===== config.mk =====
export PLATFORM = asap7
export DESIGN_NAME = delay_line_flat
export DESIGN_NICKNAME = d
export VERILOG_FILES = /design/src/rtl/delay_line_if.sv /design/src/rtl/delay_line.sv /design/src/flat_wrapper.sv
export SDC_FILE = /design/constraint.sdc
export NUM_CORES = 1
export LEC_CHECK = 0
export BUFFER_PORTS_ARGS = -buffer_cell BUFx2_ASAP7_75t_R
export CORE_MARGIN = 0.5
export CORE_UTILIZATION = 60
export CORNER = TC
export CTS_BUF_LIST = BUFx8_ASAP7_75t_R
export DETAILED_ROUTE_END_ITERATION = 16
export GPL_TIMING_DRIVEN = 1
export PLACE_DENSITY = 0.81
export RECOVER_POWER = 100
export SLEW_MARGIN = 20
export SYNTH_ARGS = -nofsm -noshare
export SYNTH_HDL_FRONTEND = slang
export SYNTH_SLANG_ARGS = --single-unit
export TNS_END_PERCENT = 50

===== constraint.sdc =====
# times in ps, capacitances in fF
create_clock -name clock -period 380 [get_ports clock]
set_input_delay 57 -clock clock [delete_from_list [all_inputs] [get_ports clock]]
set_output_delay 57 -clock clock [all_outputs]
set_load 1 [all_outputs]

===== src/rtl/delay_line_if.sv =====
// Sample/control bundle for delay_line: the driver side (master) supplies
// control and data, and the delay line (slave) returns the delayed tap.
interface delay_line_if #(
  parameter int WIDTH     = 1,
  parameter int MAX_DEPTH = 16
);
  localparam int DW = $clog2(MAX_DEPTH + 1);

  logic             en;
  logic             flush;
  logic [DW-1:0]    depth;
  logic [WIDTH-1:0] data_in;
  logic [WIDTH-1:0] data_out;
  logic             valid_out;

  modport master (
    output en, flush, depth, data_in,
    input  data_out, valid_out
  );

  modport slave (
    input  en, flush, depth, data_in,
    output data_out, valid_out
  );
endinterface


===== src/rtl/delay_line.sv =====
// Enable-gated, run-time tap-selectable shift-register delay line. It has a
// synchronous flush and a fill counter that drives the valid flag.
module delay_line #(
  parameter  int WIDTH     = 1,
  parameter  int MAX_DEPTH = 16,
  localparam int DW        = $clog2(MAX_DEPTH + 1)
) (
  input  logic         clock,
  input  logic         reset,
  delay_line_if.slave  bus
);

  localparam logic [DW-1:0] MAX_D = DW'(MAX_DEPTH);

  logic [WIDTH-1:0] sr_q [MAX_DEPTH];
  logic [WIDTH-1:0] sr_d [MAX_DEPTH];
  logic [DW-1:0]    fill_q, fill_d;
  logic [DW-1:0]    d_eff;
  logic [WIDTH-1:0] tap;

  // NOTE: every always_comb output gets a default first, so no path can infer a latch.
  always_comb begin
    sr_d   = sr_q;
    fill_d = fill_q;
    if (bus.flush) begin
      for (int i = 0; i < MAX_DEPTH; i++) sr_d[i] = '0;
      fill_d = '0;
    end else if (bus.en) begin
      sr_d[0] = bus.data_in;
      for (int i = 1; i < MAX_DEPTH; i++) sr_d[i] = sr_q[i-1];
      if (fill_q != MAX_D) fill_d = fill_q + DW'(1);
    end
  end

  // NOTE: the stages are plain flops, not RAM. They are reset because data_out must read 0 after reset.
  // NOTE: sequential state uses non-blocking assignment, so all stages see pre-edge values.
  always_ff @(posedge clock or negedge reset) begin
    if (!reset) begin
      for (int i = 0; i < MAX_DEPTH; i++) sr_q[i] <= '0;
      fill_q <= '0;
    end else begin
      sr_q   <= sr_d;
      fill_q <= fill_d;
    end
  end

  assign d_eff = (bus.depth > MAX_D) ? MAX_D : bus.depth;

  // Tap d reads stage d-1. Depth 0 is a combinational bypass of data_in.
  always_comb begin
    tap = bus.data_in;
    for (int i = 0; i < MAX_DEPTH; i++) begin
      if (d_eff == DW'(i + 1)) tap = sr_q[i];
    end
  end

  assign bus.data_out  = tap;
  assign bus.valid_out = (fill_q >= d_eff);

endmodule


===== src/flat_wrapper.sv =====
// flat-port wrapper written by rule: the top's interface ports become plain ports
module delay_line_flat 
#(
  parameter  int WIDTH     = 1,
  parameter  int MAX_DEPTH = 16,
  localparam int DW        = $clog2(MAX_DEPTH + 1)
)
  (clock, reset, bus_en, bus_flush, bus_depth, bus_data_in, bus_data_out, bus_valid_out);
  delay_line_if #(.WIDTH(WIDTH), .MAX_DEPTH(MAX_DEPTH)) bus_i ();
  input  logic clock;
  input  logic reset;
  input wire logic [$bits(bus_i.en)-1:0] bus_en;
  input wire logic [$bits(bus_i.flush)-1:0] bus_flush;
  input wire logic [$bits(bus_i.depth)-1:0] bus_depth;
  input wire logic [$bits(bus_i.data_in)-1:0] bus_data_in;
  output wire logic [$bits(bus_i.data_out)-1:0] bus_data_out;
  output wire logic [$bits(bus_i.valid_out)-1:0] bus_valid_out;
  assign bus_i.en = bus_en;
  assign bus_i.flush = bus_flush;
  assign bus_i.depth = bus_depth;
  assign bus_i.data_in = bus_data_in;
  assign bus_data_out = bus_i.data_out;
  assign bus_valid_out = bus_i.valid_out;
  delay_line #(.WIDTH(WIDTH), .MAX_DEPTH(MAX_DEPTH)) u_core (.clock(clock), .reset(reset), .bus(bus_i));
endmodule

===== asap7_excerpts/config.mk =====
# Some lines of asap7/config.mk
# A value set with ?= is a default, which the design's own settings replace.
export DONT_USE_CELLS          = *x1p*_ASAP7* *xp*_ASAP7*
export DONT_USE_CELLS          += SDF* ICG*
export MIN_ROUTING_LAYER       ?= M2
export MIN_CLK_ROUTING_LAYER   ?= M4
export MAX_ROUTING_LAYER       ?= M7

===== asap7_excerpts/tech.lef =====
# Some lines of asap7/lef/asap7_tech_1x_201209.lef
LAYER M1
  TYPE ROUTING ;
  DIRECTION VERTICAL ;
  PITCH 0.036 ;
  WIDTH 0.018 ;
END M1
LAYER M2
  TYPE ROUTING ;
  DIRECTION HORIZONTAL ;
  WIDTH 0.018 ;
  PITCH 0.045 0.036 ;
END M2
LAYER M3
  TYPE ROUTING ;
  DIRECTION VERTICAL ;
  PITCH 0.036 ;
  WIDTH 0.018 ;
END M3
LAYER M4
  TYPE ROUTING ;
  DIRECTION HORIZONTAL ;
  PITCH 0.048 ;
  WIDTH 0.024 ;
END M4
LAYER M5
  TYPE ROUTING ;
  DIRECTION VERTICAL ;
  PITCH 0.048 ;
  WIDTH 0.024 ;
END M5
LAYER M6
  TYPE ROUTING ;
  DIRECTION HORIZONTAL ;
  PITCH 0.064 ;
  WIDTH 0.032 ;
END M6
LAYER M7
  TYPE ROUTING ;
  DIRECTION VERTICAL ;
  PITCH 0.064 ;
  WIDTH 0.032 ;
  TYPE ROUTING ;
  DIRECTION VERTICAL ;
END M7
# Some lines of asap7/lef/asap7sc7p5t_28_R_1x_220121a.lef
SITE asap7sc7p5t
  CLASS CORE ;
  SIZE 0.054 BY 0.270 ;
END asap7sc7p5t

===== asap7_excerpts/setRC.tcl =====
# Some lines of asap7/setRC.tcl
# kohm/um and fF/um, for estimates until the routed wires are extracted.
set_layer_rc -layer M2 -resistance 4.62311E-02 -capacitance 1.84542E-01
set_layer_rc -layer M3 -resistance 3.63251E-02 -capacitance 1.53955E-01
set_layer_rc -layer M4 -resistance 2.03083E-02 -capacitance 1.89434E-01
set_layer_rc -layer M5 -resistance 1.93005E-02 -capacitance 1.71593E-01
set_layer_rc -layer M6 -resistance 1.18619E-02 -capacitance 1.76146E-01
set_layer_rc -layer M7 -resistance 1.25311E-02 -capacitance 1.47030E-01
set_wire_rc -signal -resistance 3.23151E-02 -capacitance 1.73323E-01
set_wire_rc -clock -resistance 5.13971E-02 -capacitance 1.44549E-01

===== asap7_excerpts/cells.lib =====
/* Excerpt of the cell library that the flow read, with its values unchanged. Cells: for some kinds
   of gate, the type with the most instances after synthesis of the first run. Some cells of the
   worst setup path after layout of the first run are included. Delay tables are given for some arcs
   of that path, cut to the rows and columns near its slews and loads. Where several tables fit an
   arc's edges, the slowest sets its delay; tables that set no delay on this path are left out.
   Further tables are examples, with their first few index points only. Units and nominal
   conditions, the same in each file, are given once. Everything else is left out. */
/* asap7/lib/NLDM/asap7sc7p5t_AO_RVT_TT_nldm_211120.lib.gz */
library (asap7sc7p5t_AO_RVT_TT_nldm_211120) {
  delay_model : table_lookup;
  capacitive_load_unit (1,ff);
  leakage_power_unit : "1pW";
  time_unit : "1ps";
  voltage_unit : "1V";
  input_threshold_pct_fall : 50;
  input_threshold_pct_rise : 50;
  nom_temperature : 25;
  nom_voltage : 0.7;
  output_threshold_pct_fall : 50;
  output_threshold_pct_rise : 50;
  slew_lower_threshold_pct_fall : 10;
  slew_lower_threshold_pct_rise : 10;
  slew_upper_threshold_pct_fall : 90;
  slew_upper_threshold_pct_rise : 90;
  operating_conditions (PVT_0P7V_25C) {
    process : 1;
    temperature : 25;
    voltage : 0.7;
  }
  lu_table_template (delay_template_7x7_x1) {
    variable_1 : input_net_transition;
    variable_2 : total_output_net_capacitance;
  }
  cell (AO221x1_ASAP7_75t_R) {
    area : 0.1458;
    pin (Y) {
      direction : output;
      function : "(A1 * A2) + (B1 * B2) + (C)";
      max_capacitance : 46.08;
      timing () {
        related_pin : "B1";
        timing_sense : positive_unate;
        timing_type : combinational;
        when : "(A1 * !A2 * B2 * !C)";
        cell_fall (delay_template_7x7_x1) {
          index_1 ("5, 10");
          index_2 ("0.72, 1.44");
          values ( \
            "26.8855, 30.4785", \
            "28.1389, 31.7204" \
          );
        }
      }
    }
    pin (A1) {
      direction : input;
      capacitance : 0.47191;
    }
    pin (A2) {
      direction : input;
      capacitance : 0.437606;
    }
    pin (B1) {
      direction : input;
      capacitance : 0.517836;
    }
    pin (B2) {
      direction : input;
      capacitance : 0.484954;
    }
    pin (C) {
      direction : input;
      capacitance : 0.481658;
    }
  }
}
/* asap7/lib/NLDM/asap7sc7p5t_INVBUF_RVT_TT_nldm_220122.lib.gz */
library (asap7sc7p5t_INVBUF_RVT_TT_nldm_211120) {
  lu_table_template (delay_template_7x7_x1) {
    variable_1 : input_net_transition;
    variable_2 : total_output_net_capacitance;
  }
  cell (BUFx3_ASAP7_75t_R) {
    area : 0.08748;
    pin (Y) {
      direction : output;
      function : "A";
      max_capacitance : 92.16;
      timing () {
        related_pin : "A";
        timing_sense : positive_unate;
        timing_type : combinational;
        cell_fall (delay_template_7x7_x1) {
          index_1 ("5, 10, 20");
          index_2 ("1.44, 2.88, 5.76");
          values ( \
            "16.6395, 18.8667, 22.6254", \
            "18.3329, 20.5664, 24.3236", \
            "22.0225, 24.2364, 27.9728" \
          );
        }
      }
    }
    pin (A) {
      direction : input;
      capacitance : 0.62959;
    }
  }
  cell (INVx1_ASAP7_75t_R) {
    area : 0.04374;
    leakage_power () {
      value : 51.1588;
    }
    pin (Y) {
      direction : output;
      function : "!A";
      max_capacitance : 46.08;
    }
    pin (A) {
      direction : input;
      capacitance : 0.619928;
    }
  }
}
/* asap7/lib/NLDM/asap7sc7p5t_OA_RVT_TT_nldm_211120.lib.gz */
library (asap7sc7p5t_OA_RVT_TT_nldm_211120) {
  lu_table_template (delay_template_7x7_x1) {
    variable_1 : input_net_transition;
    variable_2 : total_output_net_capacitance;
  }
  power_lut_template (power_template_7x7_x1) {
    variable_1 : input_transition_time;
    variable_2 : total_output_net_capacitance;
  }
  cell (OA211x2_ASAP7_75t_R) {
    area : 0.11664;
    leakage_power () {
      value : 158.446;
    }
    pin (Y) {
      direction : output;
      function : "(A1 * B * C) + (A2 * B * C)";
      max_capacitance : 92.16;
      internal_power () {
        related_pin : "C";
        when : "(!A1 * A2 * B)";
        rise_power (power_template_7x7_x1) {
          index_1 ("5, 10, 20");
          index_2 ("1.44, 2.88");
          values ( \
            "0.182451, 0.188444", \
            "0.18054, 0.186668", \
            "0.179179, 0.184837" \
          );
        }
      }
    }
    pin (A1) {
      direction : input;
      capacitance : 0.488092;
    }
    pin (A2) {
      direction : input;
      capacitance : 0.516908;
    }
    pin (B) {
      direction : input;
      capacitance : 0.393812;
    }
    pin (C) {
      direction : input;
      capacitance : 0.404454;
    }
  }
  cell (OA21x2_ASAP7_75t_R) {
    area : 0.10206;
    pin (Y) {
      direction : output;
      function : "(A1 * B) + (A2 * B)";
      max_capacitance : 92.16;
      timing () {
        related_pin : "A1";
        timing_sense : positive_unate;
        timing_type : combinational;
        cell_fall (delay_template_7x7_x1) {
          index_1 ("5, 10, 20, 40");
          index_2 ("1.44, 2.88");
          values ( \
            "23.8591, 27.3456", \
            "25.1168, 28.5936", \
            "27.6404, 31.1131", \
            "32.2388, 35.7356" \
          );
        }
      }
    }
    pin (A1) {
      direction : input;
      capacitance : 0.554684;
    }
    pin (A2) {
      direction : input;
      capacitance : 0.584891;
    }
    pin (B) {
      direction : input;
      capacitance : 0.572654;
    }
  }
}
/* asap7/lib/NLDM/asap7sc7p5t_SEQ_RVT_TT_nldm_220123.lib */
library (asap7sc7p5t_SEQ_RVT_TT_nldm_220123) {
  power_lut_template (passive_power_template_7x1) {
    variable_1 : input_transition_time;
  }
  cell (DFFASRHQNx1_ASAP7_75t_R) {
    area : 0.37908;
    leakage_power () {
      value : 288.555;
    }
    pin (QN) {
      direction : output;
      function : "IQN";
      max_capacitance : 46.08;
    }
    pin (CLK) {
      direction : input;
      capacitance : 0.462899;
      internal_power () {
        when : "(!D * !RESETN * !SETN * !QN)";
        rise_power (passive_power_template_7x1) {
          index_1 ("5, 10");
          values ( \
            "0.267014, 0.264108" \
          );
        }
      }
    }
    pin (D) {
      direction : input;
      capacitance : 0.561679;
    }
    pin (RESETN) {
      direction : input;
      capacitance : 0.73979;
    }
    pin (SETN) {
      direction : input;
      capacitance : 1.07945;
    }
    ff (IQN,IQNN) {
      clear : "!SETN";
      clocked_on : "CLK";
      next_state : "!D";
      preset : "!RESETN";
    }
  }
}
/* asap7/lib/NLDM/asap7sc7p5t_SIMPLE_RVT_TT_nldm_211120.lib.gz */
library (asap7sc7p5t_SIMPLE_RVT_TT_nldm_211120) {
  lu_table_template (delay_template_7x7_x1) {
    variable_1 : input_net_transition;
    variable_2 : total_output_net_capacitance;
  }
  cell (AND4x2_ASAP7_75t_R) {
    area : 0.11664;
    pin (Y) {
      direction : output;
      function : "(A * B * C * D)";
      max_capacitance : 92.16;
      timing () {
        related_pin : "C";
        timing_sense : positive_unate;
        timing_type : combinational;
        cell_fall (delay_template_7x7_x1) {
          index_1 ("10, 20, 40");
          index_2 ("1.44, 2.88");
          values ( \
            "19.6229, 22.5934", \
            "23.3617, 26.3151", \
            "29.7547, 32.776" \
          );
        }
      }
    }
    pin (A) {
      direction : input;
      capacitance : 0.594102;
    }
    pin (B) {
      direction : input;
      capacitance : 0.551155;
    }
    pin (C) {
      direction : input;
      capacitance : 0.548683;
    }
    pin (D) {
      direction : input;
      capacitance : 0.565816;
    }
  }
  cell (NAND2x1_ASAP7_75t_R) {
    area : 0.08748;
    leakage_power () {
      value : 91.2355;
    }
    pin (Y) {
      direction : output;
      function : "(!A) + (!B)";
      max_capacitance : 46.08;
    }
    pin (A) {
      direction : input;
      capacitance : 0.990183;
    }
    pin (B) {
      direction : input;
      capacitance : 0.990331;
    }
  }
  cell (OR3x1_ASAP7_75t_R) {
    area : 0.08748;
    leakage_power () {
      value : 98.7865;
    }
    pin (Y) {
      direction : output;
      function : "(A) + (B) + (C)";
      max_capacitance : 46.08;
    }
    pin (A) {
      direction : input;
      capacitance : 0.591509;
    }
    pin (B) {
      direction : input;
      capacitance : 0.553062;
    }
    pin (C) {
      direction : input;
      capacitance : 0.553348;
    }
  }
  cell (OR4x1_ASAP7_75t_R) {
    area : 0.10206;
    pin (Y) {
      direction : output;
      function : "(A) + (B) + (C) + (D)";
      max_capacitance : 46.08;
      timing () {
        related_pin : "A";
        timing_sense : positive_unate;
        timing_type : combinational;
        cell_fall (delay_template_7x7_x1) {
          index_1 ("5, 10, 20, 40");
          index_2 ("0.72, 1.44");
          values ( \
            "31.7586, 35.8419", \
            "32.5444, 36.6141", \
            "34.8746, 38.9533", \
            "40.6072, 44.657" \
          );
        }
      }
    }
    pin (A) {
      direction : input;
      capacitance : 0.596175;
    }
    pin (B) {
      direction : input;
      capacitance : 0.551855;
    }
    pin (C) {
      direction : input;
      capacitance : 0.547777;
    }
    pin (D) {
      direction : input;
      capacitance : 0.567232;
    }
  }
}

Word level (Yosys, flattened, before mapping). Index checks and enable logic that the tools add are counted. W data, S select, Z words.

Register bits: 21. Bits of input ports: 10. Output and inout port bits: 2. Logic and storage cells: 62.

Magnitude comparators: 2. Mux-type cells: 22. Reduce and logical (&&, ||, !) cells: 3. Equal/unequal tests: 17. Add/subtract/negate cells: 1.

Operators by type and width (count): $eq A5 B4 Y1 const B (8); $mux W16 (2); $eq A5 B3 Y1 const B (4); $mux W5 (4); $mux W1 (16); $eq A5 B2 Y1 const B (2); $add A5 B1 Y5 const B (1); $eq A5 B1 Y1 const B (1); $eq A5 B5 Y1 const B (1); $ge A5 B5 Y1 (1); $gt A5 B5 Y1 const B (1); $ne A5 B5 Y1 const B (1); $reduce_bool A2 Y1 (2); $reduce_and A2 Y1 (1).

Depth between registers and ports, before layout. Gate-level depths: netlist of the first run.

Depth in word-level cells: 19. Depth in mapped cells: 10. Gate-level depth less buffers: 9.

Worst setup path before layout of the first run. No wires, ideal clock.

Path kind: in2out. Start point: in bus_depth[1]. End point: out bus_data_out. Stages: 9. Required time: 323.0 ps. Setup slack: 32.8 ps. Buffers on the path: 1. Arrival: 290.2 ps. Cell sequence: BUFx3 > OR3x1 > OA21x2 > AO21x1 > AO221x1 > AO21x1 > AO31x2 > AO221x1 > AND4x2.

Cells in the longest elaborated chain, start to end: 19. Elaborated cells between the ends (all ways): 34. Classes of those cells: order compare (1); eq/ne (16); mux (17).

Ends and longest elaborated chain: start, declared (RTL line flat_wrapper.sv:14) `input wire logic [$bits(bus_i.depth)-1:0] bus_depth;`; $gt A5 B5 Y1 (RTL line delay_line.sv:47) `assign d_eff = (bus.depth > MAX_D) ? MAX_D : bus.depth;`; $mux W5 * (RTL line delay_line.sv:47); $eq A5 B1 Y1 (RTL line delay_line.sv:53) `if (d_eff == DW'(i + 1)) tap = sr_q[i];`; $mux W1 (15 in a row) (RTL line delay_line.sv:53); $mux W1 * (RTL line delay_line.sv:53); end, declared (RTL line flat_wrapper.sv:16) `output wire logic [$bits(bus_i.data_out)-1:0] bus_data_out;`.

Mark *: on every way between the ends. The rest lies on a longest branch, timed or not.

Final worst setup path of the first run.
Start point: reg u_core.sr_q[11] (netlist name). End point: out bus_data_out.

Cells in the longest elaborated chain, start to end: 12.

Ends and longest elaborated chain: start, declared (RTL line delay_line.sv:15) `logic [WIDTH-1:0] sr_q [MAX_DEPTH];`; start signal, assigned (RTL line delay_line.sv:42) `sr_q <= sr_d;`; $mux W1 (12 in a row) (RTL line delay_line.sv:53).

Every way passes these cells.

Cells and area after synthesis of the first run, for the excerpt's cell types.
Instances and area: NAND2x1 (count 22, area of all instances 1.925 um^2); DFFASRHQNx1 (count 21, area of all instances 7.961 um^2); INVx1 (count 21, area of all instances 0.919 um^2); OA211x2 (count 18, area of all instances 2.100 um^2); OR3x1 (count 8, area of all instances 0.700 um^2); OA21x2 (count 6, area of all instances 0.612 um^2); OR4x1 (count 4, area of all instances 0.408 um^2); AO221x1 (count 2, area of all instances 0.292 um^2); BUFx3 (count 2, area of all instances 0.175 um^2); AND4x2 (count 1, area of all instances 0.117 um^2); other types (16) (count 51, area of all instances 5.293 um^2); all cells (count 156, area of all instances 20.499 um^2).

Worst setup path after layout of the first run, arc by arc. Loads are pin plus wire capacitance. Wire resistance can move a delay away from a plain table lookup.

Path kind: reg2out. Launch clock arrival: 44.3 ps.

Arc by arc: DFFASRHQNx1 (timing arc CLK -> QN, edge in and out rise -> rise, wire delay to the input 0.0 ps, input slew 15.4 ps, load 1.64 fF, arc delay 61.1 ps, output arrival 105.4 ps); INVx1 (timing arc A -> Y, edge in and out rise -> fall, wire delay to the input 0.3 ps, input slew 28.3 ps, load 1.26 fF, arc delay 14.2 ps, output arrival 119.9 ps); OR4x1 (timing arc A -> Y, edge in and out fall -> fall, wire delay to the input 0.1 ps, input slew 15.5 ps, load 0.63 fF, arc delay 33.3 ps, output arrival 153.3 ps); OA21x2 (timing arc A1 -> Y, edge in and out fall -> fall, wire delay to the input 0.0 ps, input slew 13.2 ps, load 1.21 fF, arc delay 25.3 ps, output arrival 178.7 ps); AO21x1 (timing arc A1 -> Y, edge in and out fall -> fall, wire delay to the input 0.1 ps, input slew 10.4 ps, load 0.56 fF, arc delay 20.6 ps, output arrival 199.4 ps); AO221x1 (timing arc C -> Y, edge in and out fall -> fall, wire delay to the input 0.0 ps, input slew 8.7 ps, load 1.68 fF, arc delay 34.8 ps, output arrival 234.3 ps); AO21x1 (timing arc A1 -> Y, edge in and out fall -> fall, wire delay to the input 0.1 ps, input slew 18.9 ps, load 1.73 fF, arc delay 28.1 ps, output arrival 262.5 ps); AO31x2 (timing arc A3 -> Y, edge in and out fall -> fall, wire delay to the input 0.1 ps, input slew 16.8 ps, load 0.60 fF, arc delay 21.7 ps, output arrival 284.2 ps); AO221x1 (timing arc B1 -> Y, edge in and out fall -> fall, wire delay to the input 0.0 ps, input slew 6.5 ps, load 0.59 fF, arc delay 26.6 ps, output arrival 310.8 ps); AND4x2 (timing arc C -> Y, edge in and out fall -> fall, wire delay to the input 0.0 ps, input slew 11.1 ps, load 0.79 fF, arc delay 18.7 ps, output arrival 329.6 ps); BUFx3 (timing arc A -> Y, edge in and out fall -> fall, wire delay to the input 0.1 ps, input slew 7.1 ps, load 1.08 fF, arc delay 16.8 ps, output arrival 346.4 ps).

Arrival: 346.5 ps. Required time: 323.0 ps. Setup slack: -23.5 ps.

==> results of run 1 <==
metal layers:
metal	vias up	global-route usage (%)	part of all wire (%)
M1	590	-	-
M5	0	1.73	1.1
M6	0	0	0
M2	841	22.5	38
M4	10	1.13	7.0
M7	-	0	0
M3	87	21.0	54
layout by cell type, fill, tap and decap left out, drive strengths merged, types with 5 or more instances in the layout:
cell type,Yosys,routed
NAND2,22,22
NOR2,5,5
AND3,7,7
BUF,10,27
OA211,18,18
TIEHI,1,21
AO21,7,7
DFFASRHQN,21,21
OA21,6,6
OR3,8,8
AND2,6,6
INV,21,22
worst max-delay path, cell delays in order (launching register included):
cell and delay, ps:
DFFASRHQNx1 61, INVx1 14, OR4x1 33, OA21x2 25, AO21x1 21, AO221x1 35
AO21x1 28, AO31x2 22, AO221x1 27, AND4x2 19, BUFx3 17
sequential cells by signal, summed over array words and instances, names as in the netlist:
register and count:
u_core.sr_q 16, u_core.fill_q 5
layout make-up:
| class | count | area, µm² | area share [%] |
|---|---|---|---|
| multi-input combinational | 103 | 10.7 | 44.0 |
| sequential | 21 | 7.96 | 32.8 |
| timing repair buffer | 24 | 2.00 | 8.23 |
| tap | 42 | 1.22 | 5.05 |
| inverter | 21 | 0.919 | 3.78 |
| tie | 21 | 0.919 | 3.78 |
| clock buffer | 3 | 0.525 | 2.16 |
| clock inverter | 1 | 0.0583 | 0.240 |
stage by stage:
| stage | setup slack (ps) | utilization [%] | TNS, ps |
|---|---|---|---|
| detailed placement | -3.82 | 72.1 | -3.82 |
| CTS | -23.1 | 74.1 | -23.1 |
| global placement | -0.310 | 72.1 | -0.310 |
| finish | -23.5 | 74.1 | -23.5 |
| global route | -32.0 | 74.1 | -32.0 |
| floorplan | 32.8 | - | 0 |
final timing paths:
kind	to	slack [ps]	cells after the start
max in group asynchronous	u_core.sr_q[9]$_DFFE_PN0P_	335	1
min	u_core.sr_q[1]$_DFFE_PN0P_	23	1
max reg2reg	u_core.fill_q[4]$_DFFE_PN0P_	159	4
max	bus_data_out	-24	10
min reg2reg	u_core.fill_q[0]$_DFFE_PN0P_	78	2
min in group clock	u_core.fill_q[0]$_DFFE_PN0P_	37	3
where the power goes:
part / switching, W / leakage (nW) / internal, W
sequential: 0.00000334 / 3.22 / 0.0000467
combinational: 0.0000189 / 12.3 / 0.0000174
clock: 0.0000207 / 0.767 / 0.0000276
total: 0.0000430 / 16.3 / 0.0000917
what timing repair did:
action,4_1_cts,5_1_grt
endpoints found under the hold margin,0,0
pin swaps,0,2
gates resized for setup,1,0
hold buffers,0,0
setup endpoints to repair,1,1
setup buffers,1,0
cloned,0,0
cells by family after synthesis:
kind of cell | after synthesis | share of synthesized area (%)
AND/OR/NAND/NOR | 57 | 25.0
flip-flops | 21 | 38.8
buffers and inverters | 31 | 8.89
XOR/XNOR | 2 | 1.56
adder cells (fa/ha/maj) | 3 | 1.92
AO/OA/AOI/OAI | 41 | 23.6
other | 1 | 0.213
==> impl_metrics.yaml, run 1 <==
drt:
  ant_nets: 0
  vias: 1528
  m3_length_um: 190
  viasPerCell: 6.47
  dr.pass1.iters: 2
  dr_wl_m4_um: 25
  drc: 0
  wl_per_cell_um: 1.50
  totalWireLength_um: 355
  wl_m2_um: 135
  drt_iter0_drc: 55
finish:
  drive_above_1_share_pct: 34.5
  antenna_cells: 0
  fin_nets: 205
  area_growth_pct: 18.4
  nFillCells: 180
  design_area_um2: 24.3
  stdcell_count: 236
clocking:
  cts_buffers: 3
  h-tree-depth: 1
  clk_latency_ps: 45
  clock_path_buffers: 2
  clock-sinks: 21
  clk_pin_slew_ps: 16
  root_buffer: "BUFx8"
  cts_tree: "done"
outcome:
  violations: "negative setup slack"
  outcome: "finished, violations left"
yosys:
  netlist_area_um2: 20.5
  ys_ff_latch: 21
  postSynthCellCount: 156
  synthFlopType: "DFFASRHQNx1"
  synth_area_leaders: "DFFASRHQNx1 (39%), OA211x2 (10%), NAND2x1 (9.4%)"
  yosysTopAreaCell: "DFFASRHQNx1"
  ys_seq_area_share_pct: 38.8
  yosysUniqueCellTypes: 26
  synth.top_cell.area_share_pct: 38.8
  synthTopCellsByCount: "NAND2x1 (22), DFFASRHQNx1 (21), INVx1 (21)"
  yosysMostFrequentCell: "NAND2x1"
  ys_async_sr_fraction_pct: 100
  yosysWarnings: 1
  avgSynthCellArea_um2: 0.131
timing:
  worst_pin_slew_ps: 112
  setup_violations: 1
  hold_viol: 0
  rsz0062_at_grt: "true"
  max_freq_ghz: 2.48
  fin_crit_sh_pct: 106
  min_period_ps: 404
  slew_headroom_pct: 65.1
  skew_ps: 1.70
  setup_slack_ps: -23.5
  whs_ps: 23.4
  drv_slew: 0
floorplan:
  rows: 21
  core_area_um2: 32.8
  initial_core_util_pct: 62.6
  die_x_um: 6.85
  die_area_um2: 46.9
  ios: 12
  die_h_um: 6.85
global_route:
  track_usage_pct: 9.53
  grt-ovfl-total: 0
  grt_pass1_wl_um: 597
  grt_pass1_vias: 1424
  grt_max_degree: 25
setup_path:
  cp-end-kind: "output port"
  crit_start: "u_core.sr_q[11]$_DFFE_PN0P_"
  critPathMaxFanout: 2
  path_class: "flip-flop to output port"
  r2r-start: "u_core.fill_q[1]$_DFFE_PN0P_"
  arrival_ps: 347
  worst_setup_path_start_kind: "flip-flop"
  worstPathRequired_ps: 323
power_and_ir_drop:
  total_power_w: 0.000135
  powerDensity_nw_per_um2: 5550
  p_leak_nw: 16.3
  peakVddDrop_mv: 5.00
placement:
  dp_hpwl_um: 266
  io_buffer_count: 11
  gp_congestion: 0.504
  dpl.cell_count: 231
  placed_cell_area_um2: 23.6
worst_hold_path:
  min_path_type: "input pin to async pin"
job:
  drv_cap: 0
No activity file was read; power rests on OpenSTA's default activity.
==> run 2, diff against run 1 <==
--- a/config.mk
+++ b/config.mk
@@ -6,13 +6,15 @@
 export NUM_CORES = 1
 export LEC_CHECK = 0
 export BUFFER_PORTS_ARGS = -buffer_cell BUFx2_ASAP7_75t_R
+export CELL_PAD_IN_SITES_DETAIL_PLACEMENT = 0
+export CELL_PAD_IN_SITES_GLOBAL_PLACEMENT = 1
 export CORE_MARGIN = 0.5
-export CORE_UTILIZATION = 60
+export CORE_UTILIZATION = 49
 export CORNER = TC
 export CTS_BUF_LIST = BUFx8_ASAP7_75t_R
 export DETAILED_ROUTE_END_ITERATION = 16
 export GPL_TIMING_DRIVEN = 1
-export PLACE_DENSITY = 0.81
+export PLACE_DENSITY_LB_ADDON = 0.1
 export RECOVER_POWER = 100
 export SLEW_MARGIN = 20
 export SYNTH_ARGS = -nofsm -noshare
==> constraint.sdc (replaced) <==
# times in ps, capacitances in fF
create_clock -name clock -period 380 [get_ports clock]
set_input_delay 57 -clock clock [delete_from_list [all_inputs] [get_ports clock]]
set_output_delay 57 -clock clock [all_outputs]
set_load 0.5 [all_outputs]
==> run 2 against run 1 <==
Compared with the run above:
- the flow still finishes with violations (negative setup slack)
- routed wire length rose by 5.9%
- non-clock buffer count rose by 6
- power rose by 1.3%
- global-route usage fell by 0.53 points
==> impl_metrics.yaml, run 2 (synthesized netlist as in run 1, its figures left out) <==
outcome:
  outcome: "finished, violations left"
  violations: "negative setup slack"
setup_path:
  r2r-end: "u_core.fill_q[4]$_DFFE_PN0P_"
  ff2ff_setup_slack_ps: 158
  cp-end-kind: "output port"
  cp_slowest_cell: "DFFASRHQNx1"
  arrival_ps: 348
  critPathMaxFanout: 2
  worstPathRequired_ps: 323
  worst_path_largest_cell_delay_ps: 60
  cp_num_buf_inv: 2
  worst_setup_path_start_kind: "flip-flop"
  critical_path.top_delay_family: "compound AO/OA/AOI/OAI gates"
  r2r-start: "u_core.fill_q[1]$_DFFE_PN0P_"
  path_class: "flip-flop to output port"
  crit_chain: "INVx1, OR4x1, OA21x2, AO21x1, AO221x1, AO21x1, AO31x2, AO221x1, AND4x2, BUFx3"
  r2r_cells: 4
global_route:
  grt_util_m3_pct: 19.2
  track_usage_pct: 9.00
  grt-ovfl-total: 0
  top_usage_layer: "M2"
  use_m4_pct: 1.62
  m2_usage_pct: 19.8
  grt_pass1_wl_um: 645
  grt_max_degree: 24
  grt_pass1_vias: 1451
placement:
  dpl.cell_count: 239
  dp_hpwl_um: 284
  io_buffer_count: 11
  gp_congestion: 0.499
  dp_slack_ps: -3.06
finish:
  drive_above_1_share_pct: 36.0
  largest_reg_flops: 16
  stdcell_count: 246
  final_cell_mix: "INVx1 (22), NAND2x1 (22), DFFASRHQNx1 (21), TIEHIx1 (21), BUFx3 (19)"
  area_growth_pct: 21.6
  post-route-util_pct: 62.4
  fin_nets: 211
  antenna_cells: 0
  top_register: "u_core.sr_q"
  nFillCells: 232
  top_regs: "u_core.sr_q: 16 flops, u_core.fill_q: 5 flops"
drt:
  ant_nets: 0
  vias: 1513
  dr.pass1.iters: 2
  viasPerCell: 6.15
  drc: 0
  totalWireLength_um: 376
  drt_iter0_drc: 27
  wl_per_cell_um: 1.53
clocking:
  cts_buffers: 3
  h-tree-depth: 1
  clock-sinks: 21
  cts_tree: "done"
  root_buffer: "BUFx8"
  clock_path_buffers: 2
  cts-hold-fix-buffers: 0
  clk_latency_ps: 45
  clk_pin_slew_ps: 16
power_and_ir_drop:
  seqPwrFrac_pct: 36.7
  powerDensity_nw_per_um2: 5470
  internal_power_w: 0.0000928
  p_switching_w: 0.0000436
  power_switching_share_pct: 32.0
  power_frac_clock_pct: 35.6
  total_power_w: 0.000136
  p_leak_nw: 17.0
  peakVddDrop_mv: 2.02
  combPwrFrac_pct: 27.7
floorplan:
  initial_core_util_pct: 51.4
  die_area_um2: 55.8
  die_h_um: 7.47
  die_x_um: 7.47
  core_area_um2: 39.9
  rows: 23
  ios: 12
timing:
  worst_pin_slew_ps: 116
  max_freq_ghz: 2.47
  fin_crit_sh_pct: 107
  hold_viol: 0
  setup_slack_ps: -25.3
  setup_tns_ps: -25.3
  drv_slew: 0
  slew_headroom_pct: 63.7
  rsz0062_at_grt: "true"
  min_period_ps: 405
  skew_ps: 1.84
  setup_violations: 1
job:
  drv_cap: 0
worst_hold_path:
  min_path_type: "input pin to async pin"
run 2: what timing repair did:
item / CTS / global route
setup buffers: 2 / 1
resized for setup: 1 / 0
endpoints found under the setup margin: 1 / 1
gates cloned: 0 / 0
run 2: power groups by stage:
| stage | clock, W | sequential [W] | combinational (W) |
|---|---|---|---|
| finish | 0.0000486 | 0.0000500 | 0.0000378 |
| global placement | 0 | 0.0000511 | 0.0000363 |
| global route | 0.0000508 | 0.0000503 | 0.0000398 |
| CTS | 0.0000492 | 0.0000501 | 0.0000375 |
| floorplan | 0 | 0.0000506 | 0.0000286 |
| detailed placement | 0 | 0.0000511 | 0.0000366 |
run 2: layout make-up:
type,instances,area (µm²),area share (%)
multi-input combinational,103,10.7,42.8
sequential,21,7.96,31.9
timing repair buffer,30,2.54,10.2
tap,46,1.34,5.38
inverter,21,0.919,3.69
tie,21,0.919,3.69
clock buffer,3,0.525,2.11
clock inverter,1,0.0437,0.176
run 2: worst max-delay path by stage:
stage	start	end	slack, ps	depth (start not counted)
3_5_place_dp	bus_depth[0]	bus_data_out	-3	11
3_3_place_gp	bus_depth[0]	bus_data_out	-0.3	11
5_1_grt	u_core.sr_q[11]$_DFFE_PN0P_	bus_data_out	-35	10
2_1_floorplan	bus_depth[1]	bus_data_out	34	9
4_1_cts	u_core.sr_q[11]$_DFFE_PN0P_	bus_data_out	-23	10
6_report	u_core.sr_q[11]$_DFFE_PN0P_	bus_data_out	-25	10
run 2: routing by layer:
layer,up-vias,routed length [µm]
M7,-,0
M6,0,0
M5,0,11
M4,9,19
M3,59,200
M2,843,145
M1,602,-
run 2: through the flow:
| stage | instance area [µm²] | hold WS (ps) |
|---|---|---|
| finish | 24.9 | 22.8 |
| global route | 24.9 | 24.6 |
| CTS | 24.8 | 23.7 |
| detailed placement | 24.1 | 74.1 |
| global placement | 24.1 | 73.3 |
| floorplan | 21.4 | 35.8 |
run 2: worst reg2reg max path: cells and delay by family (launching register included):
family,cells,stage delay (ps)
xor gates and xnor gates,1,30
DFF,1,76
and+or+nand+nor,3,99
==> run 3, diff against run 2 <==
--- a/config.mk
+++ b/config.mk
@@ -11,11 +11,12 @@
 export CORE_MARGIN = 0.5
 export CORE_UTILIZATION = 49
 export CORNER = TC
-export CTS_BUF_LIST = BUFx8_ASAP7_75t_R
+export CTS_BUF_LIST = BUFx4_ASAP7_75t_R BUFx8_ASAP7_75t_R
 export DETAILED_ROUTE_END_ITERATION = 16
 export GPL_TIMING_DRIVEN = 1
 export PLACE_DENSITY_LB_ADDON = 0.1
 export RECOVER_POWER = 100
+export SKIP_CTS_REPAIR_TIMING = 1
 export SLEW_MARGIN = 20
 export SYNTH_ARGS = -nofsm -noshare
 export SYNTH_HDL_FRONTEND = slang
==> run 3 against run 2 <==
Compared with the run above:
- the run still ends with negative setup slack unresolved
- sequential share of layout area grew 0.55 points
- design area fell by 1.7%
- routed wire length decreased by 0.80%
- setup slack got worse by 13 ps
- largest cell class unchanged
- highest routed layer unchanged
==> impl_metrics.yaml, run 3 (synthesized netlist as in run 1, its figures left out) <==
timing:
  fin_crit_sh_pct: 110
  slew_headroom_pct: 63.9
  rsz0062_at_grt: "true"
  skew_ps: 4.10
  setup_slack_ps: -38.1
  hold_viol: 0
  worst_pin_slew_ps: 115
  min_period_ps: 418
  setup_violations: 1
  drv_slew: 0
  whs_ps: 12.6
  max_freq_ghz: 2.39
clocking:
  clock-sinks: 21
  clk_latency_ps: 54
  h-tree-depth: 1
  cts_tree: "done"
  clk_pin_slew_ps: 25
  cts_buffers: 3
  root_buffer: "BUFx4"
  clock_path_buffers: 2
drt:
  drc: 0
  drt_iter0_drc: 24
  m3_length_um: 198
  dr.pass1.iters: 2
  wl_per_cell_um: 1.53
  wl_m2_um: 144
  ant_nets: 0
  totalWireLength_um: 373
  vias: 1511
  dr_wl_m4_um: 20
  viasPerCell: 6.22
finish:
  final_cell_mix: "NAND2x1 (22), INVx1 (21), DFFASRHQNx1 (21), TIEHIx1 (21), OA211x2 (18)"
  antenna_cells: 0
  top_regs: "u_core.sr_q: 16 flops, u_core.fill_q: 5 flops"
  top_register: "u_core.sr_q"
  area_growth_pct: 19.5
  design_area_um2: 24.5
  largest_reg_flops: 16
  fin_nets: 208
  final_common_cell: "NAND2x1"
  drive_above_1_share_pct: 35.5
setup_path:
  cp_num_buf_inv: 2
  arrival_ps: 361
  cp_slowest_cell: "DFFASRHQNx1"
  worst_setup_path_start_kind: "flip-flop"
  worstPathRequired_ps: 323
  path_class: "flip-flop to output port"
  critPathMaxFanout: 2
  crit_chain: "INVx1, OR4x1, OA21x2, AO21x1, AO221x1, AO21x1, OA21x2, AO221x1, AND4x2, BUFx3"
  critical_path.top_delay_family: "compound AO/OA/AOI/OAI gates"
  cp-end-kind: "output port"
  worst_path_largest_cell_delay_ps: 64
floorplan:
  core_area_um2: 39.9
  rows: 23
  die_x_um: 7.47
  ios: 12
  die_h_um: 7.47
  die_area_um2: 55.8
  initial_core_util_pct: 51.4
placement:
  dp_hpwl_um: 284
  gp_congestion: 0.499
  io_buffer_count: 11
  placed_cell_area_um2: 24.1
job:
  drv_cap: 0
global_route:
  grt-ovfl-total: 0
  grt_pass1_vias: 1448
  track_usage_pct: 8.91
  grt_max_degree: 24
  grt_pass1_wl_um: 644
power_and_ir_drop:
  peakVddDrop_mv: 1.73
  powerDensity_nw_per_um2: 5120
  p_leak_nw: 16.3
  total_power_w: 0.000125
outcome:
  outcome: "finished, violations left"
  violations: "negative setup slack"
worst_hold_path:
  min_path_type: "input pin to async pin"
==> run 3: final timing paths <==
kind,to,slack [ps],cells after the start,start
hold reg to reg,u_core.fill_q[0]$_DFFE_PN0P_,77,2,u_core.fill_q[0]$_DFFE_PN0P_
setup reg to reg,u_core.fill_q[4]$_DFFE_PN0P_,157,4,u_core.fill_q[1]$_DFFE_PN0P_
max in group asynchronous,u_core.sr_q[11]$_DFFE_PN0P_,343,1,reset
min in group clock,u_core.fill_q[0]$_DFFE_PN0P_,24,3,bus_flush
hold / removal,u_core.sr_q[2]$_DFFE_PN0P_,13,1,reset
setup / recovery,bus_data_out,-38,10,u_core.sr_q[11]$_DFFE_PN0P_
==> run 3: layer usage <==
layer / vias to the layer above / global-route usage [%] / share of wire [%]
M7: - / 0 / 0
M6: 0 / 0 / 0
M5: 0 / 2.87 / 2.7
M4: 12 / 1.62 / 5.4
M3: 64 / 19.2 / 53
M2: 839 / 19.6 / 39
M1: 596 / - / -
==> run 3: layout make-up <==
cell class                      instances  area, µm²
Tie cell                               21      0.919
Inverter                               21      0.919
Clock buffer                            4      0.408
Multi-Input combinational cell        103       10.7
Fill cell                             235       15.4
Timing Repair Buffer                   27       2.27
Sequential cell                        21       7.96
Tap cell                               46       1.34
==> run 3: metrics by stage <==
stage               cells  setup TNS [ps]  setup WS, ps  utilization (%)
finish                243           -38.1         -38.1             61.4
CTS                   243           -37.2         -37.2             61.3
global placement      239          -0.329        -0.329             60.3
floorplan             176               0          33.8                -
detailed placement    239           -3.06         -3.06             60.3
global route          243           -48.8         -48.8             61.4
==> run 3: power breakdown <==
part           leakage, nW  internal (W)  switching (W)
registers             3.22     0.0000464     0.00000334
clock network        0.477     0.0000190      0.0000198
logic                 12.6     0.0000179      0.0000190
total                 16.3     0.0000833      0.0000421
==> run 3: worst register-to-register path, delay by kind of cell (launching register included) <==
family / cells / stage delay [ps]
and+or+nand+nor: 3 / 100
DFF: 1 / 79
xor gates and xnor gates: 1 / 30
